<file path="src/rtl/alu_muldiv_seq_if.sv">
// ALU operand/opcode bus between the mul/div sequencer (master) and the 8-bit ALU (slave).
// The sequencer drives both operands and the opcode. The ALU returns its result and carry/borrow flag.

`ifndef ALUOP_ADD
`define ALUOP_ADD 4'h0
`endif
`ifndef ALUOP_SUB
`define ALUOP_SUB 4'h1
`endif
`ifndef ALUOP_PD1
`define ALUOP_PD1 4'hA
`endif

interface alu_muldiv_seq_if #(
    parameter int OP_W = 4
);
    logic [7:0]      o_ALUData1;
    logic [7:0]      o_ALUData2;
    logic [OP_W-1:0] o_ALUOp;
    logic [7:0]      i_ALUResult;
    logic            i_ALUC;

    modport master (
        output o_ALUData1, o_ALUData2, o_ALUOp,
        input  i_ALUResult, i_ALUC
    );

    modport slave (
        input  o_ALUData1, o_ALUData2, o_ALUOp,
        output i_ALUResult, i_ALUC
    );
endinterface

</file>
<file path="src/rtl/alu_muldiv_seq.sv">
// Multi-cycle unsigned 8x8 multiply (shift-add) and 8/8 divide (restoring) sequencer.
// Each step uses the datapath ALU for one add or subtract. One step is taken per clock.
// The shared accumulator pair holds {ACC_HI,ACC_LO} for multiply and {R,Q} for divide.

`ifndef ALUOP_ADD
`define ALUOP_ADD 4'h0
`endif
`ifndef ALUOP_SUB
`define ALUOP_SUB 4'h1
`endif
`ifndef ALUOP_PD1
`define ALUOP_PD1 4'hA
`endif

module alu_muldiv_seq #(
    parameter int              OP_W    = 4,
    parameter logic [OP_W-1:0] IDLE_OP = OP_W'(`ALUOP_PD1)
) (
    input  logic                    i_CLK,
    input  logic                    i_RST,
    input  logic                    i_Start,
    input  logic                    i_Op,
    input  logic [7:0]              i_A,
    input  logic [7:0]              i_B,
    output logic                    o_Busy,
    output logic                    o_Done,
    output logic [7:0]              o_ResultHi,
    output logic [7:0]              o_ResultLo,
    output logic                    o_DivZero,
    alu_muldiv_seq_if.master        alu
);

    localparam logic [OP_W-1:0] OP_ADD = OP_W'(`ALUOP_ADD);
    localparam logic [OP_W-1:0] OP_SUB = OP_W'(`ALUOP_SUB);

    typedef enum logic [1:0] {
        S_IDLE,
        S_MUL,
        S_DIV,
        S_DONE
    } state_e;

    state_e          state_q;
    logic [2:0]      step_q;
    logic [7:0]      acc_hi_q;     // ACC_HI (multiply) or R (divide)
    logic [7:0]      acc_lo_q;     // ACC_LO (multiply) or Q (divide)
    logic [7:0]      opb_q;        // M (multiply) or D (divide)
    logic [7:0]      res_hi_q;
    logic [7:0]      res_lo_q;
    logic            busy_q;
    logic            done_q;
    logic            divzero_q;

    logic [7:0]      acc_hi_d;
    logic [7:0]      acc_lo_d;
    logic [7:0]      rem_shift;    // Rs: remainder shifted left with the next dividend bit
    logic [OP_W-1:0] alu_op;
    logic [7:0]      alu_data1;
    logic [7:0]      alu_data2;

    // ALU drive and next accumulator value for the current step, derived from registered state.
    // NOTE: every signal gets a default first so no path leaves it unassigned (no latch).
    always_comb begin
        rem_shift = {acc_hi_q[6:0], acc_lo_q[7]};
        acc_hi_d  = acc_hi_q;
        acc_lo_d  = acc_lo_q;
        alu_op    = IDLE_OP;
        alu_data1 = 8'h00;
        alu_data2 = 8'h00;
        case (state_q)
            S_MUL: begin
                alu_op    = OP_ADD;
                alu_data1 = acc_hi_q;
                alu_data2 = acc_lo_q[0] ? opb_q : 8'h00;
                {acc_hi_d, acc_lo_d} = {alu.i_ALUC, alu.i_ALUResult, acc_lo_q[7:1]};
            end
            S_DIV: begin
                alu_op    = OP_SUB;
                alu_data1 = rem_shift;
                alu_data2 = opb_q;
                if (!alu.i_ALUC) begin
                    acc_hi_d = alu.i_ALUResult;
                    acc_lo_d = {acc_lo_q[6:0], 1'b1};
                end else begin
                    acc_hi_d = rem_shift;
                    acc_lo_d = {acc_lo_q[6:0], 1'b0};
                end
            end
            default: ;
        endcase
    end

    assign alu.o_ALUOp    = alu_op;
    assign alu.o_ALUData1 = alu_data1;
    assign alu.o_ALUData2 = alu_data2;

    // Sequencer FSM: accepts a start in IDLE and runs 8 ALU steps. DONE then raises the one-cycle o_Done.
    // NOTE: state is updated with non-blocking assignments so every register samples pre-edge values.
    always_ff @(posedge i_CLK or posedge i_RST) begin
        if (i_RST) begin
            state_q   <= S_IDLE;
            step_q    <= 3'd0;
            acc_hi_q  <= 8'h00;
            acc_lo_q  <= 8'h00;
            opb_q     <= 8'h00;
            res_hi_q  <= 8'h00;
            res_lo_q  <= 8'h00;
            busy_q    <= 1'b0;
            done_q    <= 1'b0;
            divzero_q <= 1'b0;
        end else begin
            done_q <= 1'b0;
            case (state_q)
                S_IDLE: begin
                    if (i_Start) begin
                        busy_q    <= 1'b1;
                        divzero_q <= 1'b0;
                        step_q    <= 3'd0;
                        acc_hi_q  <= 8'h00;
                        acc_lo_q  <= i_A;
                        opb_q     <= i_B;
                        if (i_Op && (i_B == 8'h00)) begin
                            // Divide by zero skips the ALU entirely.
                            res_hi_q  <= i_A;
                            res_lo_q  <= 8'hFF;
                            divzero_q <= 1'b1;
                            state_q   <= S_DONE;
                        end else begin
                            state_q <= i_Op ? S_DIV : S_MUL;
                        end
                    end
                end
                S_MUL, S_DIV: begin
                    acc_hi_q <= acc_hi_d;
                    acc_lo_q <= acc_lo_d;
                    step_q   <= step_q + 3'd1;
                    if (step_q == 3'd7) begin
                        res_hi_q <= acc_hi_d;
                        res_lo_q <= acc_lo_d;
                        state_q  <= S_DONE;
                    end
                end
                S_DONE: begin
                    done_q  <= 1'b1;
                    busy_q  <= 1'b0;
                    state_q <= S_IDLE;
                end
                default: state_q <= S_IDLE;
            endcase
        end
    end

    assign o_Busy     = busy_q;
    assign o_Done     = done_q;
    assign o_ResultHi = res_hi_q;
    assign o_ResultLo = res_lo_q;
    assign o_DivZero  = divzero_q;

endmodule
</file>
<file path="src/flat_wrapper.sv">
// flat-port wrapper written by rule: the top's interface ports become plain ports
module alu_muldiv_seq_flat 
#(
    parameter int              OP_W    = 4,
    parameter logic [OP_W-1:0] IDLE_OP = OP_W'(`ALUOP_PD1)
)
  (i_CLK, i_RST, i_Start, i_Op, i_A, i_B, o_Busy, o_Done, o_ResultHi, o_ResultLo, o_DivZero, alu_o_ALUData1, alu_o_ALUData2, alu_o_ALUOp, alu_i_ALUResult, alu_i_ALUC);
  alu_muldiv_seq_if #(.OP_W(OP_W)) alu_i ();
  input  logic i_CLK;
  input  logic i_RST;
  input  logic i_Start;
  input  logic i_Op;
  input  logic [7:0] i_A;
  input  logic [7:0] i_B;
  output logic o_Busy;
  output logic o_Done;
  output logic [7:0] o_ResultHi;
  output logic [7:0] o_ResultLo;
  output logic o_DivZero;
  output wire logic [$bits(alu_i.o_ALUData1)-1:0] alu_o_ALUData1;
  output wire logic [$bits(alu_i.o_ALUData2)-1:0] alu_o_ALUData2;
  output wire logic [$bits(alu_i.o_ALUOp)-1:0] alu_o_ALUOp;
  input wire logic [$bits(alu_i.i_ALUResult)-1:0] alu_i_ALUResult;
  input wire logic [$bits(alu_i.i_ALUC)-1:0] alu_i_ALUC;
  assign alu_o_ALUData1 = alu_i.o_ALUData1;
  assign alu_o_ALUData2 = alu_i.o_ALUData2;
  assign alu_o_ALUOp = alu_i.o_ALUOp;
  assign alu_i.i_ALUResult = alu_i_ALUResult;
  assign alu_i.i_ALUC = alu_i_ALUC;
  alu_muldiv_seq #(.OP_W(OP_W), .IDLE_OP(IDLE_OP)) u_core (.i_CLK(i_CLK), .i_RST(i_RST), .i_Start(i_Start), .i_Op(i_Op), .i_A(i_A), .i_B(i_B), .o_Busy(o_Busy), .o_Done(o_Done), .o_ResultHi(o_ResultHi), .o_ResultLo(o_ResultLo), .o_DivZero(o_DivZero), .alu(alu_i));
endmodule
</file>
<file path="config.mk">
export PLATFORM = ihp-sg13g2
export DESIGN_NAME = alu_muldiv_seq_flat
export DESIGN_NICKNAME = d
export VERILOG_FILES = /design/src/rtl/alu_muldiv_seq_if.sv /design/src/rtl/alu_muldiv_seq.sv /design/src/flat_wrapper.sv
export SDC_FILE = /design/constraint.sdc
export NUM_CORES = 1
export LEC_CHECK = 0
export BUFFER_PORTS_ARGS = -buffer_cell sg13g2_buf_2
export CAP_MARGIN = 20
export CORE_MARGIN = 20
export CORE_UTILIZATION = 40
export CTS_CLUSTER_DIAMETER = 80
export CTS_CLUSTER_SIZE = 6
export DETAILED_ROUTE_END_ITERATION = 10
export GPL_TIMING_DRIVEN = 0
export PLACE_DENSITY = 0.69
export RECOVER_POWER = 100
export SLEW_MARGIN = 30
export SYNTH_ARGS = -nofsm -noshare
export SYNTH_HDL_FRONTEND = slang
export SYNTH_SLANG_ARGS = --single-unit
</file>
<file path="constraint.sdc">
create_clock -name i_CLK -period 2.2 [get_ports i_CLK]
set_input_delay 0.44 -clock i_CLK [delete_from_list [all_inputs] [get_ports i_CLK]]
set_output_delay 0.44 -clock i_CLK [all_outputs]
set_load 0.05 [all_outputs]
</file>
**After elaboration in Yosys (flattened, before gate mapping)**

Index checks and enable logic that the tools add are counted.

- Add/subtract/negate cells: 1
- Reductions and logical operators: 11
- Equal/unequal tests: 7
- Multiplexer cells: 31

Operators by type and width:

| operator | number |
|---|---|
| $pmux W8 S2 | 8 |
| $mux W8 | 10 |
| $logic_not A8 Y1 | 1 |
| $mux W2 | 4 |
| $pmux W4 S2 | 1 |
| $reduce_and A2 Y1 | 4 |
| $pmux W2 S3 | 1 |
| $pmux W3 S2 | 1 |
| $eq A2 B2 Y1 const B | 2 |
| $mux W1 | 4 |
| $ne A2 B1 Y1 const B | 2 |
| $reduce_and A4 Y1 | 1 |
| $reduce_bool A2 Y1 | 2 |
| $add A3 B1 Y3 const B | 1 |
| $eq A3 B3 Y1 const B | 1 |
| $mux W3 | 1 |
| $eq A2 B1 Y1 const B | 1 |
| $logic_not A2 Y1 | 1 |
| $ne A2 B2 Y1 const B | 1 |
| $pmux W1 S2 | 1 |
| $reduce_or A2 Y1 | 1 |
| $logic_and A1 B1 Y1 | 1 |

- Logic and storage cells: 60
- Register bits: 48
- Bits of input ports: 29
- Output and inout bits: 39

**Longest topological paths before layout**

Gate-level depths: netlist of the first run.

- Depth after elaboration: 5
- Gate-level depth with buffers: 6
- Mapped depth without buffers: 4

**Worst setup path after synthesis of the first run**

OpenSTA, ideal clock, no wires.

- Kind: flip-flop to output port
- Start point: register u_core.state_q[1]
- End point: output port alu_o_ALUData1[0]
- Path slack: 803 ps
- Arrival time: 957 ps
- Cell stages (with the launch flop): 6
- Data required time: 1,760 ps
- Path through: dfrbpq_1 > buf_2 > nor2b_2 > buf_2 > a22oi_1 > inv_1

- Longest elaborated chain between the ends: 2
- Elaborated cells between the ends (all ways): 3

RTL lines:

| item | line | source |
|---|---|---|
| from (decl) | alu_muldiv_seq.sv:43 | `state_e state_q;` |
| from (signal assigned) | alu_muldiv_seq.sv:129 | `state_q <= i_Op ? S_DIV : S_MUL;` |
| $eq A2 B2 Y1 or $eq A2 B1 Y1 (tied branches) | alu_muldiv_seq.sv:70 | `case (state_q)` |
| $pmux W8 S2 * | alu_muldiv_seq.sv:70 |  |
| to (decl) | flat_wrapper.sv:20 | `output wire logic [$bits(alu_i.o_ALUData1)-1:0] alu_o_ALUData1;` |

Mark *: on every way between the ends. The rest lies on a longest branch, timed or not.

**Worst setup path in the final report of the first run**

- Start point: register u_core.state_q[1]
- End point: output port alu_o_ALUData1[7]

The elaborated chain is that of the path after synthesis.

==> results of run 1 <==
-- path summary, 6_finish.rpt --
check	to	slack, ns	depth (start not counted)	from
min reg2reg	u_core.o_DivZero	0.30	2	u_core.o_DivZero
max	alu_o_ALUData1[7]	0.14	10	u_core.state_q[1]
max in group asynchronous	u_core.o_ResultHi[1]	1.03	5	i_RST
min in group asynchronous	u_core.o_ResultLo[5]	0.53	3	i_RST
max reg2reg	u_core.o_ResultHi[6]	0.64	7	u_core.state_q[0]
min	u_core.o_DivZero	0.30	2	u_core.o_DivZero
-- synthesized netlist by cell type --
library cell  count  area, um2
a21oi_2           1       14.5
nor3_1            7       63.5
nor2_1           16        116
dfrbpq_1         48       2350
nand4_1           2       21.8
and3_1            1       12.7
mux4_1            8        305
o21ai_1          21        191
nand2b_1          2       18.1
nand2_2           1       10.9
mux2_1           35        635
a22oi_1          15        163
buf_8             3       70.8
xor2_1            1       14.5
nand3_1           2       18.1
a21o_1            1       12.7
buf_2             6       54.4
tielo             1       7.26
nor4_2            2       43.5
nor2b_1           3       27.2
nor2b_2           1       12.7
a21oi_1          17        154
nand2_1          10       72.6
inv_1            29        158
buf_1            10       72.6
or2_1             3       27.2
and2_1           11       99.8
nor2_2            1       10.9
or3_1             1       12.7
-- cell usage in the layout (no fill, tap or decap) --
cell       n
nor2b_2    1
nand2b_1   2
dfrbpq_1  48
inv_1     29
mux4_1     8
buf_1     69
tielo      1
a21o_1     1
and2_1    11
nor2b_1    3
mux2_1    35
nand3_1    2
a21oi_1   18
a22oi_1   15
nor2_2     1
o21ai_1   21
xor2_1     1
nand2_1   11
buf_8      1
nor4_2     2
nor3_1     7
buf_2     38
or2_1      3
buf_4      9
and3_1     1
nand4_1    2
or3_1      1
nor2_1    16
-- kinds of logic (layout without fill, tap and decap cells) --
| kind of cell | after synthesis | count (layout) | share of synthesized area [%] |
|---|---|---|---|
| AOI/OAI and AO/OA | 55 | 55 | 11.2 |
| buffers and inverters | 48 | 146 | 7.45 |
| and+or+nand+nor | 63 | 63 | 11.9 |
| muxes | 43 | 43 | 19.7 |
| DFF | 48 | 48 | 49.3 |
| xor gates and xnor gates | 1 | 1 | 0.304 |
| other | 1 | 1 | 0.152 |
-- tightest hold or removal path: cells and delay by family (launching register included) --
kind             cells  cell delay [ns]
and+or+nand+nor      2             0.08
DFF                  1             0.19
-- where the power goes --
group / switching (mW) / internal [mW] / total [mW]
sequential: 0.193 / 1.74 / 1.93
combinational: 1.16 / 0.678 / 1.83
clock: 0.195 / 0.151 / 0.346
total: 1.54 / 2.56 / 4.11
-- stage by stage --
stage | cell area (um2) | power (mW)
2_1_floorplan | 4770 | 3.31
3_3_place_gp | 5360 | 3.79
3_5_place_dp | 5540 | 3.88
4_1_cts | 5670 | 4.23
5_1_grt | 5560 | 4.32
6_report | 5560 | 4.11
-- area by class of cell --
type                       instances  area [um2]  area share, %
buffer                            19         160           2.87
multi-input combinational        162        2050           36.8
timing repair buffer              89         709           12.7
tie                                1        7.26          0.130
inverter                          29         158           2.84
clock buffer                       9         131           2.35
sequential                        48        2350           42.3
-- per-layer routing --
layer | wire (um) | up-vias
Metal2 | 5570 | 967
Metal1 | - | 1136
Metal3 | 4450 | 37
Metal5 | 0 | -
Metal4 | 186 | 0
-- sequential cells by signal, indices dropped and copies added, names as in the netlist, 2 cells and up --
register,flops
u_core.state_q,2
u_core.acc_lo_q,8
u_core.o_ResultHi,8
u_core.acc_hi_q,8
u_core.step_q,3
u_core.o_ResultLo,8
u_core.opb_q,8
==> results.yml, run 1 <==
sta:
  finClkSkew_ns: 0.00726
  worst_slack_ns: 0.141
  timing.final.setup_violations: 0
  grt_setup_unrepaired: "false"
  fmax_mhz: 486
  drv_fanout: 0
  finalHoldViolCount: 0
  worstMarginPinSlew_ns: 0.328
  fin_worst_hold_slack_ns: 0.300
  setup-tns-final_ns: 0
  fin_crit_sh_pct: 93.6
  final-max-slew-violation-count: 0
  layout_min_cycle_time_ns: 2.06
  maxSlewHeadroom_pct: 86.9
floorplanning:
  placeableCoreArea_um2: 11500
  fp-row-count: 28
  dieArea_um2: 22300
  floorplan.die.height_um: 149
  die_w_um: 149
  nWellTaps: 0
  io-pin-count: 68
  initial_core_utilization_pct: 41.4
synth:
  library_cells_used_by_synthesis: 29
  mappedNetlistNets: 288
  synthCells: 259
  cell_area_after_synthesis_um2: 4770
  sequential_share_of_the_synthesized_area_pct: 49.3
  synth-warning-count: 1
  mean_cell_area_of_the_mapped_netlist_um2: 18.4
  synth.ff_latch_count: 48
routing:
  drt_iter0_drc: 160
  postRouteAntennaNets: 0
  drt_wl_cell_um: 28.6
  route.final.wire_length_mm: 10.2
  drt-pass1-iter-count: 4
  vias_per_cell: 5.99
  remaining_drc_errors: 0
  vias_after_detailed_routing: 2140
placed_design:
  detailed_place_hpwl_mm: 8.04
  pre_cts_slack_ns: 0.297
  dpl.cell_count: 348
  port_buffers: 65
  gp_routability_congestion: 0.489
layout:
  antenna-diode-count: 0
  finish.net_count: 388
  post-route-util_pct: 48.3
  fraction_of_layout_instances_using_a_drive_strength_above_1_pct: 14.6
  flow.area_growth_from_synthesis_pct: 16.6
  fill_count: 692
  layoutNonFillerInstCount: 357
power_and_ir_drop:
  maximum_ir_drop_on_the_vdd_rail_mv: 5.01
  cellLeakagePower_nw: 398
  power-per-cell-area_nw_per_um2: 738
global_route:
  gr-usage-metal3_pct: 9.43
  gr-usage-metal2_pct: 16.8
  gr-total-overflow: 0
  grt_most_used_layer: "Metal2"
  grt_pass1_vias: 2223
  grt.total_usage_pct: 6.33
  grt_pass1_wl_mm: 15.4
  grt_max_degree: 9
  antenna_found_initial: 0
  grt.metal4_usage_pct: 0
critical_path:
  start_kind: "flop"
  critical_path.cell_chain: "buf_2 -> buf_1 -> nor2b_1 -> buf_2 -> buf_1 -> buf_1 -> buf_1 -> a22oi_1 -> inv_1 -> buf_2"
  critical_path.top_delay_family: "buffers and inverters"
  critical_path_class: "flop to output pin"
  worstPathBufferInverterCount: 8
  slowest_stage: "dfrbpq_1"
  worstPathRequired_ns: 1.76
  worst_path_most_repeated_cell: "buf_1"
  end_kind: "output pin"
  critical_path.max_stage_delay_ns: 0.20
  timing.critical_path.arrival_ns: 1.62
  crit_fanout: 8
clocking:
  ctsRootBufferMaster: "buf_4"
  clkTransAtPathRegs_ns: 0.05
  tritoncts: "built"
  cts-resized-gates: 0
  worstSkewPairLatency_ns: 0.24
  tritoncts_num_sinks: 48
  cts-buffers-inserted: 9
  htree_num_levels: 3
  post_cts_hold_buffer_count: 0
  clock_tree.buffer_depth: 2
  postCtsSetupRepairBufs: 0
outcome:
  run_status: "finished, final reports clean"
run:
  maxCapViolations: 0
hold_path:
  hold_path.class: "flop to flop"
Note: power is estimated with default switching activity, not from simulation.
==> inputs of run 2 (changes only) <==
- CORE_UTILIZATION: 40 -> 59
- PLACE_DENSITY: 0.69 -> 0.94
==> results.yml, run 2 (synthesized netlist as in run 1, its figures left out) <==
global_route:
  grt_pass1_wl_mm: 16.2
  grt_max_degree: 9
  gr-total-overflow: 0
  grt_pass1_vias: 2307
  antenna_found_initial: 0
  grt.total_usage_pct: 8.58
power_and_ir_drop:
  power-per-cell-area_nw_per_um2: 742
  power_switching_share_pct: 37.7
  clockPowerShare_pct: 8.0
  power_frac_comb_pct: 44.9
  cellLeakagePower_nw: 172
  power.share.sequential_pct: 47.1
  internal-power_mw: 2.57
  total_switching_power_mw: 1.55
  maximum_ir_drop_on_the_vdd_rail_mv: 6.14
critical_path:
  end_kind: "output pin"
  worst_setup_path_startpoint: "u_core.state_q[1]"
  reg2reg_depth: 8
  critical_path_class: "flop to output pin"
  worstPathRequired_ns: 1.76
  rrSetupSlack_ns: 0.60
  crit-reg2reg-launch: "u_core.state_q[1]"
  timing.critical_path.arrival_ns: 1.60
  crit_fanout: 8
  start_kind: "flop"
clocking:
  worstSkewPairLatency_ns: 0.23
  htree_num_levels: 3
  postCtsSetupRepairBufs: 0
  ctsRootBufferMaster: "buf_4"
  cts-resized-gates: 0
  cts-buffers-inserted: 9
  tritoncts_num_sinks: 48
  post_cts_hold_buffer_count: 0
  tritoncts: "built"
  clkTransAtPathRegs_ns: 0.04
  clock_tree.buffer_depth: 2
layout:
  multi_input_comb_area_um2: 2040
  seq_area_um2: 2350
  layout.cells.most_common: "buf_1"
  fraction_of_layout_instances_using_a_drive_strength_above_1_pct: 12.9
  finish.net_count: 388
  final_cell_mix: "buf_1 (74), dfrbpq_1 (48), mux2_1 (35)"
  post-route-util_pct: 71.1
  antenna-diode-count: 0
  fill_count: 365
  flow.area_growth_from_synthesis_pct: 16.3
sta:
  worstMarginPinSlew_ns: 0.323
  grt_setup_unrepaired: "false"
  final-max-slew-violation-count: 0
  fin_worst_hold_slack_ns: 0.294
  timing.final.setup_violations: 0
  layout_min_cycle_time_ns: 2.04
  worst_slack_ns: 0.157
  fin_crit_sh_pct: 92.8
  finClkSkew_ns: 0.00631
  setup-tns-final_ns: 0
  drv_fanout: 0
  maxSlewHeadroom_pct: 87.1
  finalHoldViolCount: 0
  fmax_mhz: 490
routing:
  vias_per_cell: 6.50
  route.final.wire_length_mm: 10.4
  drt-pass1-iter-count: 4
  remaining_drc_errors: 0
  postRouteAntennaNets: 0
  drt_iter0_drc: 127
  vias_after_detailed_routing: 2319
  drt_wl_cell_um: 29.0
floorplanning:
  nWellTaps: 0
  die_w_um: 130
  io-pin-count: 68
  fp-row-count: 23
  dieArea_um2: 16900
  initial_core_utilization_pct: 61.1
  floorplan.die.height_um: 130
  placeableCoreArea_um2: 7800
hold_path:
  timing.hold.worst_path_depth: 2
  hold_path_startpoint: "u_core.o_DivZero"
  hold_path.class: "flop to flop"
placed_design:
  port_buffers: 65
  pre_cts_slack_ns: 0.354
  detailed_place_hpwl_mm: 8.12
  gp_routability_congestion: 0.529
outcome:
  run_status: "finished, final reports clean"
run:
  maxCapViolations: 0
## run 2: cell types whose count changed in the layout (fill, tap and decap cells not counted)
| cell | change |
|---|---|
| nor2_1 | +1 |
| nor2_2 | -1 |
| buf_2 | -5 |
| buf_1 | +5 |
## run 2: path summary, 6_finish.rpt
check,endpoint
min,u_core.o_DivZero
max reg2reg,u_core.o_ResultHi[1]
max in group asynchronous,u_core.o_ResultLo[2]
max,alu_o_ALUData1[2]
min reg2reg,u_core.o_DivZero
min in group asynchronous,u_core.o_ResultLo[4]
## run 2: routing by layer
metal	global-route usage, %	wire, um	part of all wire (%)	vias to the layer above
Metal3	12.4	4390	42	113
Metal2	22.7	5120	49	1066
Metal4	0.720	849	8.2	0
Metal1	-	-	-	1140
Metal5	0	0	0	-
## run 2: final cells by class
type | instances | share of cell area [%]
Buffer | 19 | 2.78
Multi-Input combinational cell | 162 | 36.8
Tie cell | 1 | 0.131
Clock buffer | 9 | 2.35
Timing Repair Buffer | 89 | 12.7
Inverter | 29 | 2.84
Sequential cell | 48 | 42.4
## run 2: power groups by stage
stage | Combinational (mW) | Sequential [mW] | Clock (mW)
2_1_floorplan | 1.16 | 2.14 | 0
3_3_place_gp | 1.83 | 1.93 | 0
3_5_place_dp | 1.93 | 1.95 | 0
4_1_cts | 1.95 | 1.94 | 0.338
5_1_grt | 1.98 | 1.97 | 0.365
6_report | 1.85 | 1.94 | 0.329
## run 2: through the flow
step / instance area (um2) / total power, mW / cells
after floorplan: 4770 / 3.31 / 259
after detailed placement: 5540 / 3.88 / 348
after global placement: 5360 / 3.77 / 324
after global routing: 5550 / 4.31 / 357
final: 5550 / 4.12 / 357
after CTS: 5670 / 4.23 / 357
## run 2: worst max-delay path, cell delays in order (launching register included)
cell and delay (ns):
dfrbpq_1 0.19, buf_1 0.09, buf_1 0.16, nor2b_2 0.29, buf_1 0.15, buf_1 0.18, a22oi_1 0.12, inv_1 0.05
buf_2 0.15
==> inputs of run 3 (changes only) <==
- BUFFER_PORTS_ARGS: -buffer_cell sg13g2_buf_2 -> not set
- CORE_UTILIZATION: 59 -> 65
- DONT_BUFFER_PORTS: not set -> 1
- PLACE_DENSITY: 0.94 -> 0.91
==> results.yml, run 3 (synthesized netlist as in run 1, its figures left out) <==
global_route:
  grt_max_degree: 9
  grt_pass1_wl_mm: 14.2
  antenna_found_initial: 0
  gr-total-overflow: 0
  grt.total_usage_pct: 8.23
  grt_pass1_vias: 2001
sta:
  worst_slack_ns: 0.136
  finalHoldViolCount: 0
  worstMarginPinSlew_ns: 0.307
  fin_worst_hold_slack_ns: 0.321
  fin_crit_sh_pct: 93.8
  final-max-slew-violation-count: 0
  setup-tns-final_ns: 0
  drv_fanout: 0
  fmax_mhz: 484
  maxSlewHeadroom_pct: 87.7
  finClkSkew_ns: 0.00632
  layout_min_cycle_time_ns: 2.06
  timing.final.setup_violations: 0
  grt_setup_unrepaired: "false"
critical_path:
  rrSetupSlack_ns: 0.25
  end_kind: "flop"
  worstPathRequired_ns: 2.31
  timing.critical_path.arrival_ns: 2.17
  reg2reg_depth: 7
  critical_path_class: "input port to flop"
  start_kind: "input port"
  crit_fanout: 8
floorplanning:
  io-pin-count: 68
  fp-row-count: 21
  initial_core_utilization_pct: 70.4
  floorplan.die.height_um: 126
  die_w_um: 126
  dieArea_um2: 15800
  placeableCoreArea_um2: 6780
  nWellTaps: 0
power_and_ir_drop:
  power_frac_comb_pct: 35.4
  power.share.sequential_pct: 56.1
  power_switching_share_pct: 37.8
  cellLeakagePower_nw: 141
  power-per-cell-area_nw_per_um2: 782
  maximum_ir_drop_on_the_vdd_rail_mv: 4.50
  internal-power_mw: 2.44
  clockPowerShare_pct: 8.5
  total_switching_power_mw: 1.48
run:
  maxCapViolations: 0
clocking:
  htree_num_levels: 3
  worstSkewPairLatency_ns: 0.23
  postCtsSetupRepairBufs: 0
  post_cts_hold_buffer_count: 0
  cts-buffers-inserted: 9
  clock_tree.buffer_depth: 2
  cts-resized-gates: 0
  clkTransAtPathRegs_ns: 0.04
  ctsRootBufferMaster: "buf_4"
  tritoncts: "built"
  tritoncts_num_sinks: 48
routing:
  drt_wl_cell_um: 32.0
  vias_after_detailed_routing: 2021
  route.final.wire_length_mm: 9.36
  highest_layer: "Metal4"
  metal3_routed_wirelength_mm: 4.00
  route.metal4.wl_um: 564
  drt-pass1-iter-count: 5
  detail_route.wirelength.metal2_mm: 4.79
  vias_per_cell: 6.92
  postRouteAntennaNets: 0
  remaining_drc_errors: 0
  drt_iter0_drc: 149
layout:
  layout.cells.most_common: "dfrbpq_1"
  post-route-util_pct: 74.1
  finish.net_count: 323
  seq_area_um2: 2350
  flow.area_growth_from_synthesis_pct: 5.25
  fill_count: 278
  final_cell_area_um2: 5020
  antenna-diode-count: 0
  final_cell_mix: "dfrbpq_1 (48), buf_1 (40), mux2_1 (35)"
  multi_input_comb_area_um2: 2050
  fraction_of_layout_instances_using_a_drive_strength_above_1_pct: 5.14
hold_path:
  timing.hold.worst_path_depth: 1
  hold_path.class: "flop to flop"
placed_design:
  port_buffers: 0
  placed_area_um2: 4950
  gp_routability_congestion: 0.522
  pre_cts_slack_ns: 0.365
  detailed_place_hpwl_mm: 7.48
outcome:
  run_status: "finished, final reports clean"
[run 3: cell count changes in the layout (fill, tap and decap cells not counted)]
cell / previous run / this run
a21oi_2: 0 / 1
buf_8: 1 / 0
a21oi_1: 18 / 17
dlygate4sd3_1: 0 / 1
buf_2: 33 / 2
buf_1: 74 / 40
[run 3: metal layers]
layer   GRT usage (%)  vias to the layer above
Metal2           21.8                      929
Metal1              -                     1004
Metal3           12.2                       88
Metal4          0.179                        0
Metal5              0                        -
[run 3: worst max-delay path: stages]
cell and delay, ns:
buf_1 0.08, buf_1 0.19, and2_1 0.15, nand4_1 0.16, nand2_1 0.23, dlygate4sd3_1 0.48
buf_1 0.23, mux2_1 0.21
[run 3: path summary, 6_finish.rpt]
check	from	endpoint
max	i_Start	u_core.o_ResultHi[1]
min	u_core.opb_q[1]	u_core.opb_q[1]
max reg2reg	u_core.state_q[0]	u_core.o_ResultHi[1]
min reg2reg	u_core.opb_q[1]	u_core.opb_q[1]
max in group asynchronous	i_RST	u_core.state_q[1]
min in group asynchronous	i_RST	u_core.o_ResultLo[5]
[run 3: final cells by class]
cell class / count / share of cell area, %
buffer: 19 / 3.00
clock buffer: 9 / 2.60
tie: 1 / 0.145
sequential: 48 / 46.8
multi-input combinational: 162 / 40.8
inverter: 29 / 3.14
timing repair buffer: 24 / 3.47
[run 3: stage by stage]
step | total power [mW] | instances
final | 3.93 | 292
after CTS | 3.97 | 292
after floorplan | 3.31 | 259
after detailed placement | 3.64 | 283
after global routing | 4.11 | 292
after global placement | 3.54 | 259
[run 3: power by group through the flow]
stage / Sequential (mW) / Clock (mW) / Combinational, mW
finish: 2.20 / 0.333 / 1.39
global route: 2.25 / 0.362 / 1.50
global placement: 2.22 / 0 / 1.32
detailed placement: 2.23 / 0 / 1.41
CTS: 2.22 / 0.336 / 1.42
floorplan: 2.14 / 0 / 1.16
